`src/rtl/pipe_run_ctrl.sv`:
```
// Run control and hazard unit for the five-stage pipeline.
// Provides start/stop sequencing with a bounded drain, stall and flush
// decode, EX-stage forwarding selects, and saturating cycle/stall counters.
module pipe_run_ctrl #(
  parameter int REG_WIDTH    = 4,
  parameter int DRAIN_CYCLES = 4,
  parameter int CNT_WIDTH    = 16
) (
  input  logic                 clk,
  input  logic                 rst,
  input  logic                 start,
  input  logic                 stop_req,
  output logic                 stop,
  input  logic [REG_WIDTH-1:0] rsD,
  input  logic [REG_WIDTH-1:0] rtD,
  input  logic                 rs_usedD,
  input  logic                 rt_usedD,
  input  logic                 jumpD,
  input  logic [REG_WIDTH-1:0] rsE,
  input  logic [REG_WIDTH-1:0] rtE,
  input  logic [REG_WIDTH-1:0] WriteRegE,
  input  logic                 MemReadE,
  input  logic [REG_WIDTH-1:0] WriteRegM,
  input  logic [REG_WIDTH-1:0] WriteRegW,
  input  logic                 RegWriteM,
  input  logic                 RegWriteW,
  input  logic                 branch_takenM,
  input  logic                 dm_req,
  input  logic                 dm_ready,
  output logic                 pcstall,
  output logic                 IF_IDstall,
  output logic                 ID_EXstall,
  output logic                 EX_MEMstall,
  output logic                 MEM_WBstall,
  output logic                 flushIF_ID,
  output logic                 flushID_EX,
  output logic                 flushEX_MEM,
  output logic [1:0]           alu_src1,
  output logic [1:0]           alu_src2,
  output logic [1:0]           state,
  output logic [CNT_WIDTH-1:0] cycle_cnt,
  output logic [CNT_WIDTH-1:0] stall_cnt
);

  typedef enum logic [1:0] {IDLE = 2'b00, RUN = 2'b01, DRAIN = 2'b10, HALT = 2'b11} state_t;

  state_t     st, st_nxt;
  logic [3:0] drain_cnt, drain_nxt;
  logic       stop_nxt;
  logic       cnt_clr;
  logic       active;
  logic       mem_wait;
  logic       load_use;

  assign state    = st;
  assign active   = (st == RUN) || (st == DRAIN);
  assign mem_wait = dm_req & ~dm_ready;
  assign load_use = MemReadE & ((rs_usedD & (rsD == WriteRegE)) |
                                (rt_usedD & (rtD == WriteRegE)));

  // Stall/flush decode, priority: mem wait, taken branch, load-use, jump
  always_comb begin
    pcstall     = 1'b0;
    IF_IDstall  = 1'b0;
    ID_EXstall  = 1'b0;
    EX_MEMstall = 1'b0;
    MEM_WBstall = 1'b0;
    flushIF_ID  = 1'b0;
    flushID_EX  = 1'b0;
    flushEX_MEM = 1'b0;
    if (!active) begin
      {pcstall, IF_IDstall, ID_EXstall, EX_MEMstall, MEM_WBstall} = 5'b11111;
    end else if (mem_wait) begin
      {pcstall, IF_IDstall, ID_EXstall, EX_MEMstall, MEM_WBstall} = 5'b11111;
    end else begin
      if (branch_takenM) begin
        {flushIF_ID, flushID_EX, flushEX_MEM} = 3'b111;
      end else if (load_use) begin
        pcstall    = 1'b1;
        IF_IDstall = 1'b1;
        flushID_EX = 1'b1;
      end else if (jumpD) begin
        flushIF_ID = 1'b1;
      end
      // While draining, fetch is frozen and IF/ID is fed bubbles, except
      // when a load-use hold must keep the instruction sitting in ID.
      if (st == DRAIN) begin
        pcstall = 1'b1;
        if (branch_takenM || !load_use) flushIF_ID = 1'b1;
      end
    end
  end

  // Forwarding select for EX operands; MEM result beats WB result
  always_comb begin
    alu_src1 = 2'b00;
    alu_src2 = 2'b00;
    if (RegWriteM && (WriteRegM == rsE))      alu_src1 = 2'b01;
    else if (RegWriteW && (WriteRegW == rsE)) alu_src1 = 2'b10;
    if (RegWriteM && (WriteRegM == rtE))      alu_src2 = 2'b01;
    else if (RegWriteW && (WriteRegW == rtE)) alu_src2 = 2'b10;
  end

  // Run-state sequencing and drain countdown
  always_comb begin
    st_nxt    = st;
    drain_nxt = drain_cnt;
    stop_nxt  = stop;
    cnt_clr   = 1'b0;
    case (st)
      IDLE, HALT: begin
        if (start) begin
          st_nxt   = RUN;
          stop_nxt = 1'b0;
          cnt_clr  = 1'b1;
        end
      end
      RUN: begin
        // A stop decoded under a taken branch is on the wrong path
        if (stop_req && !mem_wait && !branch_takenM) begin
          st_nxt    = DRAIN;
          drain_nxt = 4'(DRAIN_CYCLES);
        end
      end
      default: begin
        if (!mem_wait) begin
          if (drain_cnt == 4'd1) begin
            st_nxt    = HALT;
            stop_nxt  = 1'b1;
            drain_nxt = 4'd0;
          end else begin
            drain_nxt = drain_cnt - 4'd1;
          end
        end
      end
    endcase
  end

  // State, stop flag and drain counter registers
  always_ff @(posedge clk or negedge rst) begin
    if (!rst) begin
      st        <= IDLE;
      stop      <= 1'b0;
      drain_cnt <= 4'd0;
    end else begin
      st        <= st_nxt;
      stop      <= stop_nxt;
      drain_cnt <= drain_nxt;
    end
  end

  // Saturating performance counters, cleared on each start
  always_ff @(posedge clk or negedge rst) begin
    if (!rst) begin
      cycle_cnt <= '0;
      stall_cnt <= '0;
    end else if (cnt_clr) begin
      cycle_cnt <= '0;
      stall_cnt <= '0;
    end else if (active) begin
      if (cycle_cnt != '1) cycle_cnt <= cycle_cnt + CNT_WIDTH'(1);
      if ((mem_wait || load_use) && (stall_cnt != '1))
        stall_cnt <= stall_cnt + CNT_WIDTH'(1);
    end
  end

endmodule

```
`config.mk`:
```
export PLATFORM = ihp-sg13g2
export DESIGN_NAME = pipe_run_ctrl
export DESIGN_NICKNAME = d
export VERILOG_FILES = /design/src/rtl/pipe_run_ctrl.sv
export SDC_FILE = /design/constraint.sdc
export NUM_CORES = 1
export LEC_CHECK = 0
export ABC_AREA = 1
export ABC_CLOCK_PERIOD_IN_PS = 2950
export BUFFER_PORTS_ARGS = -buffer_cell sg13g2_buf_2
export CELL_PAD_IN_SITES_DETAIL_PLACEMENT = 1
export CELL_PAD_IN_SITES_GLOBAL_PLACEMENT = 2
export CORE_ASPECT_RATIO = 0.9
export CORE_MARGIN = 35
export CORE_UTILIZATION = 34
export CTS_CLUSTER_DIAMETER = 30
export CTS_CLUSTER_SIZE = 6
export DETAILED_ROUTE_END_ITERATION = 10
export PLACE_DENSITY_LB_ADDON = 0.1
export SETUP_SLACK_MARGIN = 0.05
export SLEW_MARGIN = 30
export SYNTH_ARGS = -nofsm -noshare
export SYNTH_HDL_FRONTEND = slang
export SYNTH_SLANG_ARGS = --single-unit
```
`constraint.sdc`:
```
create_clock -name clk -period 2.95 [get_ports clk]
set_input_delay 0.4425 -clock clk [delete_from_list [all_inputs] [get_ports clk]]
set_output_delay 0.4425 -clock clk [all_outputs]
set_load 0.01 [all_outputs]
```
# After elaboration in Yosys (flattened, before gate mapping)
# Index checks and enable logic that the tools add are counted.
# word_totals
register_bits	39
latch_bits	0
ram_bits	0
rom_bits	0
input_bits	41
out_inout_bits	47
wordCells	105
memories	0
# op_classes
add_sub_neg	3
multipliers	0
div	0
magnitude_cmp	0
eq_ne	17
shift	0
mux	47
n_bitwise	8
n_reduce_logical	25
# op_table
cell	n
2-to-1 mux 16 bit	6
adder 16 x 1 -> 16 bit, second input constant	2
!= test 16 bit, second input constant	2
2-to-1 mux 1 bit	27
== test 4 bit	6
2-to-1 mux 2 bit	8
2-to-1 mux 4 bit	3
case mux 4 bit (2 select lines)	1
AND reduction 4 bit	2
nonzero test 2 bit	4
logical AND 1 bit	7
!= test 2 x 1 -> 1 bit, second input constant	3
bitwise AND 1 bit	4
== test 2 bit, second input constant	2
== test 4 x 1 -> 1 bit, second input constant	1
case mux 2 bit (2 select lines)	1
AND reduction 2 bit	2
subtractor 4 x 1 -> 4 bit, second input constant	1
logical NOT 1 bit	3
logical OR 1 bit	3
!= test 3 x 1 -> 1 bit, second input constant	1
NOT 1 bit	3
AND reduction 3 bit	1
nonzero test 3 bit	1
6 further kinds	6

# Logic depth before layout (Yosys ltp)
# Gate-level depths: netlist of run 1.
# logic_depth
depth_word	10
depth_mapped	14
depth_no_buf	14

# Worst setup path before layout of run 1
# Ideal clock, no wire load.
# synth_path
path_type	flip-flop to flip-flop
start	reg stall_cnt[0]
end	reg stall_cnt[5]
setup_ps	120
t_arrival_ps	1615
t_required_ps	2830
setup_slack_ps	1215
path_stages_with_launch	13
n_path_buf	2
period_less_slack_ps	1735
cell_sequence	dfrbpq_1 -> nand2_2 -> nor3_2 -> nand4_1 -> nor3_2 -> nand4_1 -> nor3_2 -> nand3_1 -> buf_4 -> nand2_2 -> buf_8 -> nand3_1 -> nand2_1
# synth_between
elab_chain_cells	4
word_cells_on_any_way	8
cone_classes	add/sub: 1; eq/ne: 1; mux: 3; reduce/logical: 3
# synth_lines
element	line	text
start: declaration	42	output logic [CNT_WIDTH-1:0] stall_cnt
start signal: assignment	163	stall_cnt <= stall_cnt + CNT_WIDTH'(1);
adder 16 x 1 -> 16 bit / != test 16 bit (equally long branches)	163, 162	
2-to-1 mux 16 bit / logical AND 1 bit (equally long branches)	162	if ((mem_wait || load_use) && (stall_cnt != '1))
2-to-1 mux 16 bit / nonzero test 2 bit (equally long branches)	n/a	
2-to-1 mux 16 bit / AND reduction 2 bit (equally long branches)	n/a	
# Parallel ways exist; a longest one is shown, timed or not. The select of a mux whose other input is x is not followed.
# A chain may end at the register's enable or synchronous reset.

# Final worst setup path of run 1
# layout_path
start	reg stall_cnt[0]
end	reg stall_cnt[8]
# The elaborated chain is that of the path after synthesis.

==> parameters.txt, run 1 <==
Parameter                              Value

Outcome
  Status ... completed

Detailed routing
  Total vias in the final route ... between 2000 and 2500
  Metal3 wire len ... around 5.4 mm
  Average routed wire per standard cell ... ~28 µm
  Detailed Routing Iterations Pass 1 ... 4
  Via/cell ratio ... 5.556
  Length of routed wiring on Metal2 ... roughly 7 mm
  Starting DRT DRC Count ... 67
  Routed length on Metal4 ... 24 µm
  Antenna-violating nets left ... 0
  Wire length after detailed routing ... approximately 12 mm
  Detailed-route DRC error count ... 0

GRT
  Maximum number of pins on one net before global-route repair ... 9
  Highest-utilization routing layer at the global route stage ... Metal2
  Metal2 layer usage reported by global route ... 0.1230
  Metal4 capacity usage during global routing ... 0
  GRT Resource Usage Total ... 0.04845
  Via count of the first global-routing pass ... between 2000 and 3000
  Number of antenna violations at the first check in global routing ... 0
  Wire length of the first global-routing pass ... roughly 18 mm
  Total global routing overflow ... 0
  GR Layer Usage Metal3 ... 0.07610

Final layout
  Number of filler instances in the final layout ... a little under 1000
  Share of layout cells above drive strength 1 ... 0.2422
  Register area ... approximately 1900 µm²
  Area Overhead vs Synth ... 20.10%
  Fin area ... around 5500 µm²
  Antenna cells ... 0
  Area of the multi-input gates ... approximately 2300 µm²
  Final core utilization ... 0.4242
  Final net count ... just under 500

Placed design
  DP Area ... roughly 5300 µm²
  Placed wire-length estimate ... around 10 mm
  IO Port Bufs ... between 80 and 90
  GP Congestion ... 0.5242

Floorplan
  Die Ht ... roughly 180 µm
  Initial cell density of the core ... 0.3532
  Tapcell count ... 0
  Row cnt ... 28
  Die width ... around 190 µm
  Core region area ... about 13000 µm²
  Floorplan die area ... between 30000 and 40000 µm²
  Top-Level Pins ... 88

Worst setup path
  Endpoint type of the worst setup path ... flop
  Worst path arrival time ... between 2 and 3 ns
  Type of the worst setup path ... flop to flop
  Required time of the critical path ... slightly above 3 ns
  Largest fanout on the critical path ... 8
  Startpoint type of the worst setup path ... flop

Clocking
  Clock-pin slew reported for the worst setup and hold paths after clock tree synthesis ... roughly 0.040 ns
  Number of gates resized after CTS ... 0
  Cell at the root of the clock tree ... buf_4
  CTS tree ... built
  Largest buffer count on any clock path ... 2
  Sink Count ... 39
  H-tree levels ... 3
  Number of buffers created by CTS ... 9
  Clock latency at the later pin of the worst-skew pair ... about 0.23 ns
  Number of hold buffers added after cts ... 0
  Post-CTS Setup Repair Bufs ... 0

Power
  Total power divided by cell area ... roughly 280 nW/µm²
  Leakage power of the design ... between 0.4 and 0.5 µW
  Overall Power ... ~1600 µW
  VDD IR-drop max ... about 0.0036 V

Timing
  Total Neg Setup Slack ... 0 ns
  Final number of max-transition violations ... 0
  Shortest period the worst path allows ... between 2 and 2.5 ns
  Number of failing setup endpoints in the final timing report ... 0
  RSZ-0062 raised after global routing ... no
  Setup skew after layout ... roughly 0.0065 ns
  Actual slew at the worst max-slew pin ... between 0.3 and 0.4 ns
  Number of max-fanout violations in the final report ... 0
  Headroom to the max-slew limit ... 0.8694
  Crit share post-route ... 0.8228
  Number of endpoints with negative hold slack in the final report ... 0
  Maximum clock frequency ... between 0.4 and 0.5 GHz

Synthesis
  Top FF cell, synth ... dfrbpq_1
  Top cell type by total area after synthesis ... dfrbpq_1
  Average footprint of a synthesized cell ... ~13 µm²
  Netlist cell types ... 24
  Post-synthesis cell area ... ~4500 µm²
  Yosys warning total ... 1
  Top cells by instance count after synthesis ... nand2_1, inv_1, dfrbpq_1, nor2_1, nand3_1
  Number of nets produced by synthesis ... 385
  Dominant cell by count in the synthesized netlist ... nand2_1
  Flip-flop and latch count after synthesis ... 39
  Main area contributors after synthesis ... dfrbpq_1, nand2_1, nor2_1
  Sequential fraction of the synthesis area ... 0.4209
  Number of standard cells after synthesis ... 344
  Area fraction of the dominant cell type after synthesis ... 0.4209

Run
  Total of max-cap violations ... 0

Worst hold path
  Path type of the worst min-delay path ... flop to flop
## placed cells by master (no fill, tap or decap)
cell,count
a21o_1,1
a21oi_1,16
a21oi_2,1
and2_1,1
buf_1,13
buf_2,87
buf_4,9
dfrbpq_1,39
inv_1,43
inv_2,2
nand2_1,85
nand2_2,3
nand2b_1,11
nand3_1,23
nand4_1,13
nor2_1,37
nor2b_1,7
nor3_1,14
nor3_2,6
nor4_1,5
o21ai_1,9
xnor2_1,15
xor2_1,6
## report_power, final
group          total, µW  internal, µW  switching [µW]
clock                233           113             120
combinational        451           166             284
sequential           869           826            42.6
total               1550          1110             447
## cell type report
cell class                 count  area share
sequential                    39      0.3504
clock buffer                   9     0.02396
clock inverter                 1   0.0009983
inverter                      44     0.04459
multi-input combinational    253      0.4180
timing repair buffer         100      0.1621
## flip-flops by register name (all words and copies together) (netlist names)
register,cells
cycle_cnt,16
drain_cnt,4
stall_cnt,16
state,2
stop,1
## cells by family after synthesis
kind of cell | after synthesis | share of synthesized area
simple gates | 205 | 0.3789
flops | 39 | 0.4209
xor+xnor | 21 | 0.06715
buf+inv | 52 | 0.07714
compound gates | 27 | 0.05596
## metal layers
metal | vias to the layer above | part of all wire
Metal5 | - | 0
Metal4 | 0 | 0.0019
Metal3 | 13 | 0.44
Metal2 | 1128 | 0.56
Metal1 | 1337 | -
## stage by stage
stage | setup WS, ns | hold slack (ns) | cells
global route | 0.2892 | 0.3082 | 446
floorplan | 1.215 | 0.2626 | 344
detailed placement | 0.5360 | 0.2805 | 436
global placement | 0.5409 | 0.2824 | 436
finish | 0.5228 | 0.2939 | 446
CTS | 0.4856 | 0.2942 | 446
## final timing paths
check / to / startpoint / slack [ns] / depth (start not counted)
min: drain_cnt[3]$_DFFE_PN0P_ / drain_cnt[3]$_DFFE_PN0P_ / 0.29 / 1
min reg2reg: drain_cnt[3]$_DFFE_PN0P_ / drain_cnt[3]$_DFFE_PN0P_ / 0.29 / 1
max in group asynchronous: stall_cnt[13]$_DFFE_PN0P_ / rst / 1.76 / 4
min in group asynchronous: cycle_cnt[3]$_DFFE_PN0P_ / rst / 0.45 / 1
max: stall_cnt[8]$_DFFE_PN0P_ / stall_cnt[0]$_DFFE_PN0P_ / 0.52 / 11
max reg2reg: stall_cnt[8]$_DFFE_PN0P_ / stall_cnt[0]$_DFFE_PN0P_ / 0.52 / 11
## critical path, cell delays in order, from the launching register on
cell and delay (ns):
dfrbpq_1 0.22, nand2_2 0.10, nor3_2 0.17, nand4_1 0.30
nor3_2 0.20, nand4_1 0.28, nor3_2 0.15, nand3_1 0.32
nand2_2 0.20, buf_1 0.21, nand3_1 0.11, nand2_1 0.05
No activity file was read; power rests on OpenSTA's default activity.
==> run 2: changes to the inputs <==
--- a/config.mk
+++ b/config.mk
@@ -6,13 +6,13 @@
 export NUM_CORES = 1
 export LEC_CHECK = 0
 export ABC_AREA = 1
-export ABC_CLOCK_PERIOD_IN_PS = 2950
+export ABC_CLOCK_PERIOD_IN_PS = 2400
 export BUFFER_PORTS_ARGS = -buffer_cell sg13g2_buf_2
 export CELL_PAD_IN_SITES_DETAIL_PLACEMENT = 1
 export CELL_PAD_IN_SITES_GLOBAL_PLACEMENT = 2
 export CORE_ASPECT_RATIO = 0.9
 export CORE_MARGIN = 35
-export CORE_UTILIZATION = 34
+export CORE_UTILIZATION = 31
 export CTS_CLUSTER_DIAMETER = 30
 export CTS_CLUSTER_SIZE = 6
 export DETAILED_ROUTE_END_ITERATION = 10
==> constraint.sdc (replaced) <==
create_clock -name clk -period 2.4 [get_ports clk]
set_input_delay 0.36 -clock clk [delete_from_list [all_inputs] [get_ports clk]]
set_output_delay 0.36 -clock clk [all_outputs]
set_load 0.01 [all_outputs]
==> run 2 against run 1 <==
  * Clock power up 24%
  * Non-clock buffer count up 19
  * Cell count up 4.3%
  * Sequential power up 23%
  * Total power up 24%
  * Via count down 0.48%
  * Register-to-register slack worse by 0.30 ns
  * Routed wire length up 6.3%
  * Critical endpoint is now cycle_cnt[15]$_DFFE_PN0P_
  * Highest routed layer unchanged
==> parameters.txt, run 2 (synthesized netlist as in run 1, its figures left out) <==
Parameter                              Value

Floorplan
  Initial cell density of the core ... 0.3256 (-0.02762)
  Top-Level Pins ... 88 (unchanged)
  Row cnt ... 29 (+3.6%)
  Die width ... 197.6 µm (+3.0%)
  Tapcell count ... 0 (unchanged)
  Die Ht ... 184.8 µm (+2.9%)
  Core region area ... 13940 µm² (+8.5%)
  Floorplan die area ... 36510 µm² (+6.0%)

Detailed routing
  Wire length after detailed routing ... 13.09 mm (+6.3%)
  Starting DRT DRC Count ... 81 (+21%)
  Detailed Routing Iterations Pass 1 ... 4 (unchanged)
  Antenna-violating nets left ... 0 (unchanged)
  Via/cell ratio ... 5.303 (-4.6%)
  Detailed-route DRC error count ... 0 (unchanged)
  Average routed wire per standard cell ... 28.14 µm (+2.0%)
  Total vias in the final route ... 2466 (-0.48%)

Final layout
  Most common cell after layout, fill and taps aside ... buf_2
  Commonest cells after routing, fill and taps aside ... buf_2, nand2_1, inv_1
  Count of placed standard cells in the final layout, fillers left out ... 465 (+4.3%)
  Fin area ... 5607 µm² (+2.8%)
  Number of filler instances in the final layout ... 1076 (+9.0%)
  Share of layout cells above drive strength 1 ... 0.2387 (-0.003443)
  Final net count ... 507 (+3.9%)
  Top Registers ... cycle_cnt x16, stall_cnt x16, drain_cnt x4
  Area Overhead vs Synth ... 23.50%
  Antenna cells ... 0 (unchanged)

Placed design
  GP Congestion ... 0.5234 (-0.15%)
  Number of instances in the placed design ... 441 (+1.1%)
  IO Port Bufs ... 87 (unchanged)
  DP Area ... 5352 µm² (+0.68%)
  Placed wire-length estimate ... 10.94 mm (+5.3%)

GRT
  Total global routing overflow ... 0 (unchanged)
  Metal2 layer usage reported by global route ... 0.1210 (-0.001961)
  Number of antenna violations at the first check in global routing ... 0 (unchanged)
  Wire length of the first global-routing pass ... 19.43 mm (+5.1%)
  Maximum number of pins on one net before global-route repair ... 9 (unchanged)
  GR Layer Usage Metal3 ... 0.07657 (+0.0004724)
  Metal4 capacity usage during global routing ... 0 (unchanged)
  GRT Resource Usage Total ... 0.04820 (-0.0002437)
  Highest-utilization routing layer at the global route stage ... Metal2
  Via count of the first global-routing pass ... 2761 (+2.9%)

Timing
  Number of endpoints with negative hold slack in the final report ... 0 (unchanged)
  Final Hold Slack ... 0.2901 ns (-0.003831 ns)
  Setup skew after layout ... 0.006812 ns (+0.0003181 ns)
  Number of failing setup endpoints in the final timing report ... 0 (unchanged)
  Final number of max-transition violations ... 0 (unchanged)
  Maximum clock frequency ... 0.4603 GHz (+12%)
  Number of max-fanout violations in the final report ... 0 (unchanged)
  Crit share post-route ... 0.9053 (+0.08250)
  Actual slew at the worst max-slew pin ... 0.2859 ns (-0.04161 ns)
  Shortest period the worst path allows ... 2.173 ns (-0.2545 ns)
  Headroom to the max-slew limit ... 0.8860 (+0.01660)
  Total Neg Setup Slack ... 0 ns (unchanged)

Power
  Fraction of power consumed by sequential logic ... 0.555 (-0.005)
  Logic pwr share ... 0.295 (+0.005)
  Proportion of power drawn by the clock network ... 0.150 (about the same)
  Total power divided by cell area ... 343.6 nW/µm² (+21%)
  Fraction of power spent switching nets ... 0.2912 (+0.003565)
  Design internal power ... 1365 µW (+23%)
  Power spent charging and discharging nets ... 560.9 µW (+26%)
  VDD IR-drop max ... 0.004292 V (+21%)
  Leakage power of the design ... 0.4968 µW (+14%)

Worst setup path
  Required time of the critical path ... 2.50 ns (-0.56 ns)
  Endpoint type of the worst setup path ... flop
  Critical Path, Cell by Cell ... nand2_1 -> nor3_2 -> nand2_1 -> nor2b_1 -> nand2_2 -> nor3_2 -> nand3_1 -> buf_1 -> nor3_2 -> nand3_1 -> buf_1 -> buf_1 -> buf_1 -> buf_1 -> buf_1 -> buf_1 -> o21ai_1
  Cell type of the slowest stage on the worst timing path ... dfrbpq_1
  Startpoint type of the worst setup path ... flop
  Crit path largest cell delay ... 0.22 ns (-0.10 ns)
  Largest fanout on the critical path ... 5 (-3)
  Type of the worst setup path ... flop to flop
  Cell repeated most along the worst path ... buf_1
  Worst path arrival time ... 2.27 ns (-0.26 ns)
  Top cell family by delay on the critical path ... simple AND/OR/NAND/NOR gates
  Critical path buffers and inverters ... 7 (+6)

Clocking
  CTS tree ... built
  Cell at the root of the clock tree ... buf_4
  Clock-pin slew reported for the worst setup and hold paths after clock tree synthesis ... 0.04 ns (about the same)
  Largest buffer count on any clock path ... 2 (unchanged)
  Number of buffers created by CTS ... 9 (unchanged)
  H-tree levels ... 3 (unchanged)
  Clock latency at the later pin of the worst-skew pair ... 0.23 ns (about the same)
  Sink Count ... 39 (unchanged)
  Number of hold buffers added after cts ... 0 (unchanged)

Run
  Total of max-cap violations ... 0 (unchanged)

Outcome
  Status ... completed

Worst hold path
  Path type of the worst min-delay path ... flop to flop
==> run 2: stage by stage <==
stage / power (µW) / utilization / worst slack [ns]
after floorplan: 1410 / - / 0.6649
after global placement: 1659 / 0.3839 / 0.3819
after detailed placement: 1665 / 0.3839 / 0.1380
after CTS: 1963 / 0.3936 / 0.1174
after global routing: 2061 / 0.4021 / -0.01194
final: 1926 / 0.4021 / 0.2274
==> run 2: layer usage <==
layer	part of all wire	wire length (µm)
Metal5	0	0
Metal4	0.00092	12
Metal3	0.42	5535
Metal2	0.58	7538
==> run 2: layout make-up <==
| class | instances | area, µm² | share of cell area |
|---|---|---|---|
| clock inverters | 1 | 5.443 | 0.0009709 |
| multi-input cells | 253 | 2293 | 0.4091 |
| flip-flops and latches | 39 | 1911 | 0.3408 |
| repair buffers | 119 | 1023 | 0.1825 |
| clock buffers | 9 | 130.6 | 0.02330 |
| inverters | 44 | 243.1 | 0.04337 |
==> run 2: worst paths after layout <==
check / startpoint / to / slack (ns) / cells past startpoint
max: cycle_cnt[0]$_DFFE_PN0P_ / cycle_cnt[15]$_DFFE_PN0P_ / 0.23 / 17
min: stop$_DFFE_PN0P_ / stop$_DFFE_PN0P_ / 0.29 / 2
max in group asynchronous: rst / stall_cnt[9]$_DFFE_PN0P_ / 1.43 / 3
min in group asynchronous: rst / state[0]$_DFFE_PN0P_ / 0.37 / 1
min reg2reg: stop$_DFFE_PN0P_ / stop$_DFFE_PN0P_ / 0.29 / 2
max reg2reg: cycle_cnt[0]$_DFFE_PN0P_ / cycle_cnt[15]$_DFFE_PN0P_ / 0.23 / 17
==> run 2: tightest hold or removal path, cell delays in order (launching register included) <==
cell and delay [ns]:
dfrbpq_1 0.18, a21oi_1 0.05, nor2_1 0.03
==> run 2: power groups by stage <==
stage               combinational, µW  sequential, µW  clock, µW
floorplan                         328            1080          0
global placement                  584            1080          0
detailed placement                584            1080          0
CTS                               589            1070        306
global route                      653            1080        332
finish                            568            1070        290
==> run 2: timing repair <==
action,in CTS,in global routing
setup buffers,0,14
resized for setup,0,3
setup endpoints to repair,0,15
==> run 3: changes to the inputs <==
--- a/config.mk
+++ b/config.mk
@@ -7,16 +7,17 @@
 export LEC_CHECK = 0
 export ABC_AREA = 1
 export ABC_CLOCK_PERIOD_IN_PS = 2400
-export BUFFER_PORTS_ARGS = -buffer_cell sg13g2_buf_2
 export CELL_PAD_IN_SITES_DETAIL_PLACEMENT = 1
 export CELL_PAD_IN_SITES_GLOBAL_PLACEMENT = 2
 export CORE_ASPECT_RATIO = 0.9
 export CORE_MARGIN = 35
-export CORE_UTILIZATION = 31
+export CORE_UTILIZATION = 37
 export CTS_CLUSTER_DIAMETER = 30
 export CTS_CLUSTER_SIZE = 6
 export DETAILED_ROUTE_END_ITERATION = 10
+export DONT_BUFFER_PORTS = 1
 export PLACE_DENSITY_LB_ADDON = 0.1
+export RECOVER_POWER = 100
 export SETUP_SLACK_MARGIN = 0.05
 export SLEW_MARGIN = 30
 export SYNTH_ARGS = -nofsm -noshare
==> run 3 against run 2 <==
  * Count of clock-buffer cells in the layout unchanged
  * Clock skew up 0.0011 ns
  * Sequential share of layout area is 6.3 points higher
  * Sequential power about the same
  * Via count down 10%
  * Total power fell by 6.2%
  * Design area shrank 16%
  * Clock power is essentially flat
  * Utilization is 0.43 points lower
  * Critical endpoint is now cycle_cnt[13]$_DFFE_PN0P_
==> parameters.txt, run 3 (synthesized netlist as in run 1, its figures left out) <==
Parameter                              Value

Outcome
  Status ... completed

Floorplan
  Row cnt ... 27 (-6.9%)
  Top-Level Pins ... 88 (unchanged)
  Floorplan die area ... 32700 µm² (-10%)
  Core region area ... 11900 µm² (-15%)
  Initial cell density of the core ... 0.3813 (+0.05578)
  Die Ht ... 175.1 µm (-5.3%)
  Tapcell count ... 0 (unchanged)
  Die width ... 186.8 µm (-5.5%)

Clocking
  Number of hold buffers added after cts ... 0 (unchanged)
  Clock latency at the later pin of the worst-skew pair ... 0.23 ns (about the same)
  Cell at the root of the clock tree ... buf_4
  H-tree levels ... 3 (unchanged)
  Clock-pin slew reported for the worst setup and hold paths after clock tree synthesis ... 0.05 ns (about the same)
  CTS tree ... built
  Number of buffers created by CTS ... 9 (unchanged)
  Sink Count ... 39 (unchanged)
  Largest buffer count on any clock path ... 2 (unchanged)

Power
  Overall Power ... 1806 µW (-6.2%)
  VDD IR-drop max ... 0.002620 V (-39%)
  Leakage power of the design ... 0.4223 µW (-15%)
  Total power divided by cell area ... 381.4 nW/µm² (+11%)

Worst setup path
  Startpoint type of the worst setup path ... flop
  Type of the worst setup path ... flop to flop
  Largest fanout on the critical path ... 8 (+3)
  Capture point of the worst reg-to-reg path ... cycle_cnt[13]$_DFFE_PN0P_
  Endpoint type of the worst setup path ... flop
  Startpoint of the most critical register-to-register path ... cycle_cnt[1]$_DFFE_PN0P_
  Logic depth of the worst register-to-register path ... 15 (-2)
  Worst setup slack for register-to-register paths ... 0.30 ns (+0.08 ns)
  Worst path arrival time ... 2.21 ns (-0.06 ns)
  Required time of the critical path ... 2.51 ns (about the same)

Detailed routing
  Wire length after detailed routing ... 11.67 mm (-11%)
  Detailed Routing Iterations Pass 1 ... 4 (unchanged)
  Total vias in the final route ... 2212 (-10%)
  Starting DRT DRC Count ... 87 (+7.4%)
  Average routed wire per standard cell ... 31.70 µm (+13%)
  Antenna-violating nets left ... 0 (unchanged)
  Via/cell ratio ... 6.011 (+13%)
  Detailed-route DRC error count ... 0 (unchanged)

Timing
  Number of endpoints with negative hold slack in the final report ... 0 (unchanged)
  Total Neg Setup Slack ... 0 ns (unchanged)
  Setup skew after layout ... 0.007945 ns (+0.001133 ns)
  Final Hold Slack ... 0.2275 ns (-0.06257 ns)
  Shortest period the worst path allows ... 2.097 ns (-0.07596 ns)
  Actual slew at the worst max-slew pin ... 0.3782 ns (+0.09221 ns)
  Crit share post-route ... 0.8736 (-0.03165)
  RSZ-0062 raised after global routing ... no
  Number of failing setup endpoints in the final timing report ... 0 (unchanged)
  Smallest setup slack after layout ... 0.3033 ns (+0.07596 ns)
  Number of max-fanout violations in the final report ... 0 (unchanged)
  Maximum clock frequency ... 0.4769 GHz (+3.6%)
  Headroom to the max-slew limit ... 0.8492 (-0.03677)
  Final number of max-transition violations ... 0 (unchanged)

GRT
  Highest-utilization routing layer at the global route stage ... Metal2
  Maximum number of pins on one net before global-route repair ... 40 (+31)
  GRT Resource Usage Total ... 0.04813 (-0.00007432)
  Metal2 layer usage reported by global route ... 0.1150 (-0.006048)
  Total global routing overflow ... 0 (unchanged)
  Via count of the first global-routing pass ... 2339 (-15%)
  Metal4 capacity usage during global routing ... 0 (unchanged)
  GR Layer Usage Metal3 ... 0.08055 (+0.003983)
  Wire length of the first global-routing pass ... 17.06 mm (-12%)
  Number of antenna violations at the first check in global routing ... 0 (unchanged)

Final layout
  Final net count ... 410 (-19%)
  Share of layout cells above drive strength 1 ... 0.05978 (-0.1789)
  Commonest cells after routing, fill and taps aside ... nand2_1, inv_1, dfrbpq_1
  Final core utilization ... 0.3978 (-0.004277)
  Area Overhead vs Synth ... 4.316%
  Area of the multi-input gates ... 2279 µm² (-0.63%)
  Number of filler instances in the final layout ... 912 (-15%)
  Register area ... 1911 µm² (unchanged)
  Most common cell after layout, fill and taps aside ... nand2_1
  Top Registers ... cycle_cnt x16, stall_cnt x16, drain_cnt x4
  Antenna cells ... 0 (unchanged)

Placed design
  Pre-CTS worst setup slack ... 0.1744 ns (+0.03643 ns)
  IO Port Bufs ... 0 (-100%)
  Placed wire-length estimate ... 9.444 mm (-14%)
  GP Congestion ... 0.5368 (+2.6%)

Run
  Total of max-cap violations ... 0 (unchanged)

Worst hold path
  Path type of the worst min-delay path ... input port to asynchronous set/reset pin
[run 3: cell count changes in the layout (fill, tap and decap cells not counted), sizes merged]
cell and change:
buf -97
[run 3: power breakdown]
part	internal [µW]	switching [µW]
Sequential	1020	79.0
Clock	139	154
Combinational	124	294
Total	1280	527
[run 3: per-layer routing]
metal   up-vias  routed length, µm  part of all wire
Metal5        -                  0                 0
Metal4        0                124             0.011
Metal3       15               5264              0.45
Metal2     1013               6278              0.54
Metal1     1184                  -                 -
[run 3: cell type report]
cell class,instances,area share
Inverter,44,0.05096
Clock inverter,1,0.001149
Timing Repair Buffer,22,0.03563
Multi-Input combinational cell,253,0.4812
Sequential cell,39,0.4034
Clock buffer,9,0.02759
[run 3: repair_timing]
action | in CTS | in global routing
setup buffers | 0 | 9
resized for setup | 0 | 3
endpoints found under the setup margin | 0 | 15
hold endpoints to repair | 0 | 0
[run 3: worst max-delay path, cell delays in order, from the launching register on]
cell      delay, ns
dfrbpq_1       0.25
nand2_2        0.10
nor3_2         0.12
nand2_1        0.10
nor2b_2        0.08
nand2_1        0.11
nor3_2         0.17
nand3_1        0.21
buf_1          0.12
nor4_2         0.13
nand3_1        0.12
buf_4          0.10
nand2_2        0.08
buf_2          0.16
nand2_1        0.07
nand2_1        0.04
[run 3: metrics by stage]
stage	cells	instance area, µm²
after global placement	349	4529
after global routing	368	4736
after CTS	359	4665
final	368	4736
after detailed placement	349	4529
after floorplan	344	4540
[run 3: worst max-delay path by stage]
stage	from	to	cells after the start
finish	cycle_cnt[1]$_DFFE_PN0P_	cycle_cnt[13]$_DFFE_PN0P_	15
global route	cycle_cnt[1]$_DFFE_PN0P_	cycle_cnt[14]$_DFFE_PN0P_	15
CTS	cycle_cnt[0]$_DFFE_PN0P_	cycle_cnt[13]$_DFFE_PN0P_	13
detailed placement	cycle_cnt[0]$_DFFE_PN0P_	cycle_cnt[13]$_DFFE_PN0P_	13
global placement	cycle_cnt[0]$_DFFE_PN0P_	cycle_cnt[13]$_DFFE_PN0P_	13
floorplan	stall_cnt[0]$_DFFE_PN0P_	stall_cnt[5]$_DFFE_PN0P_	12
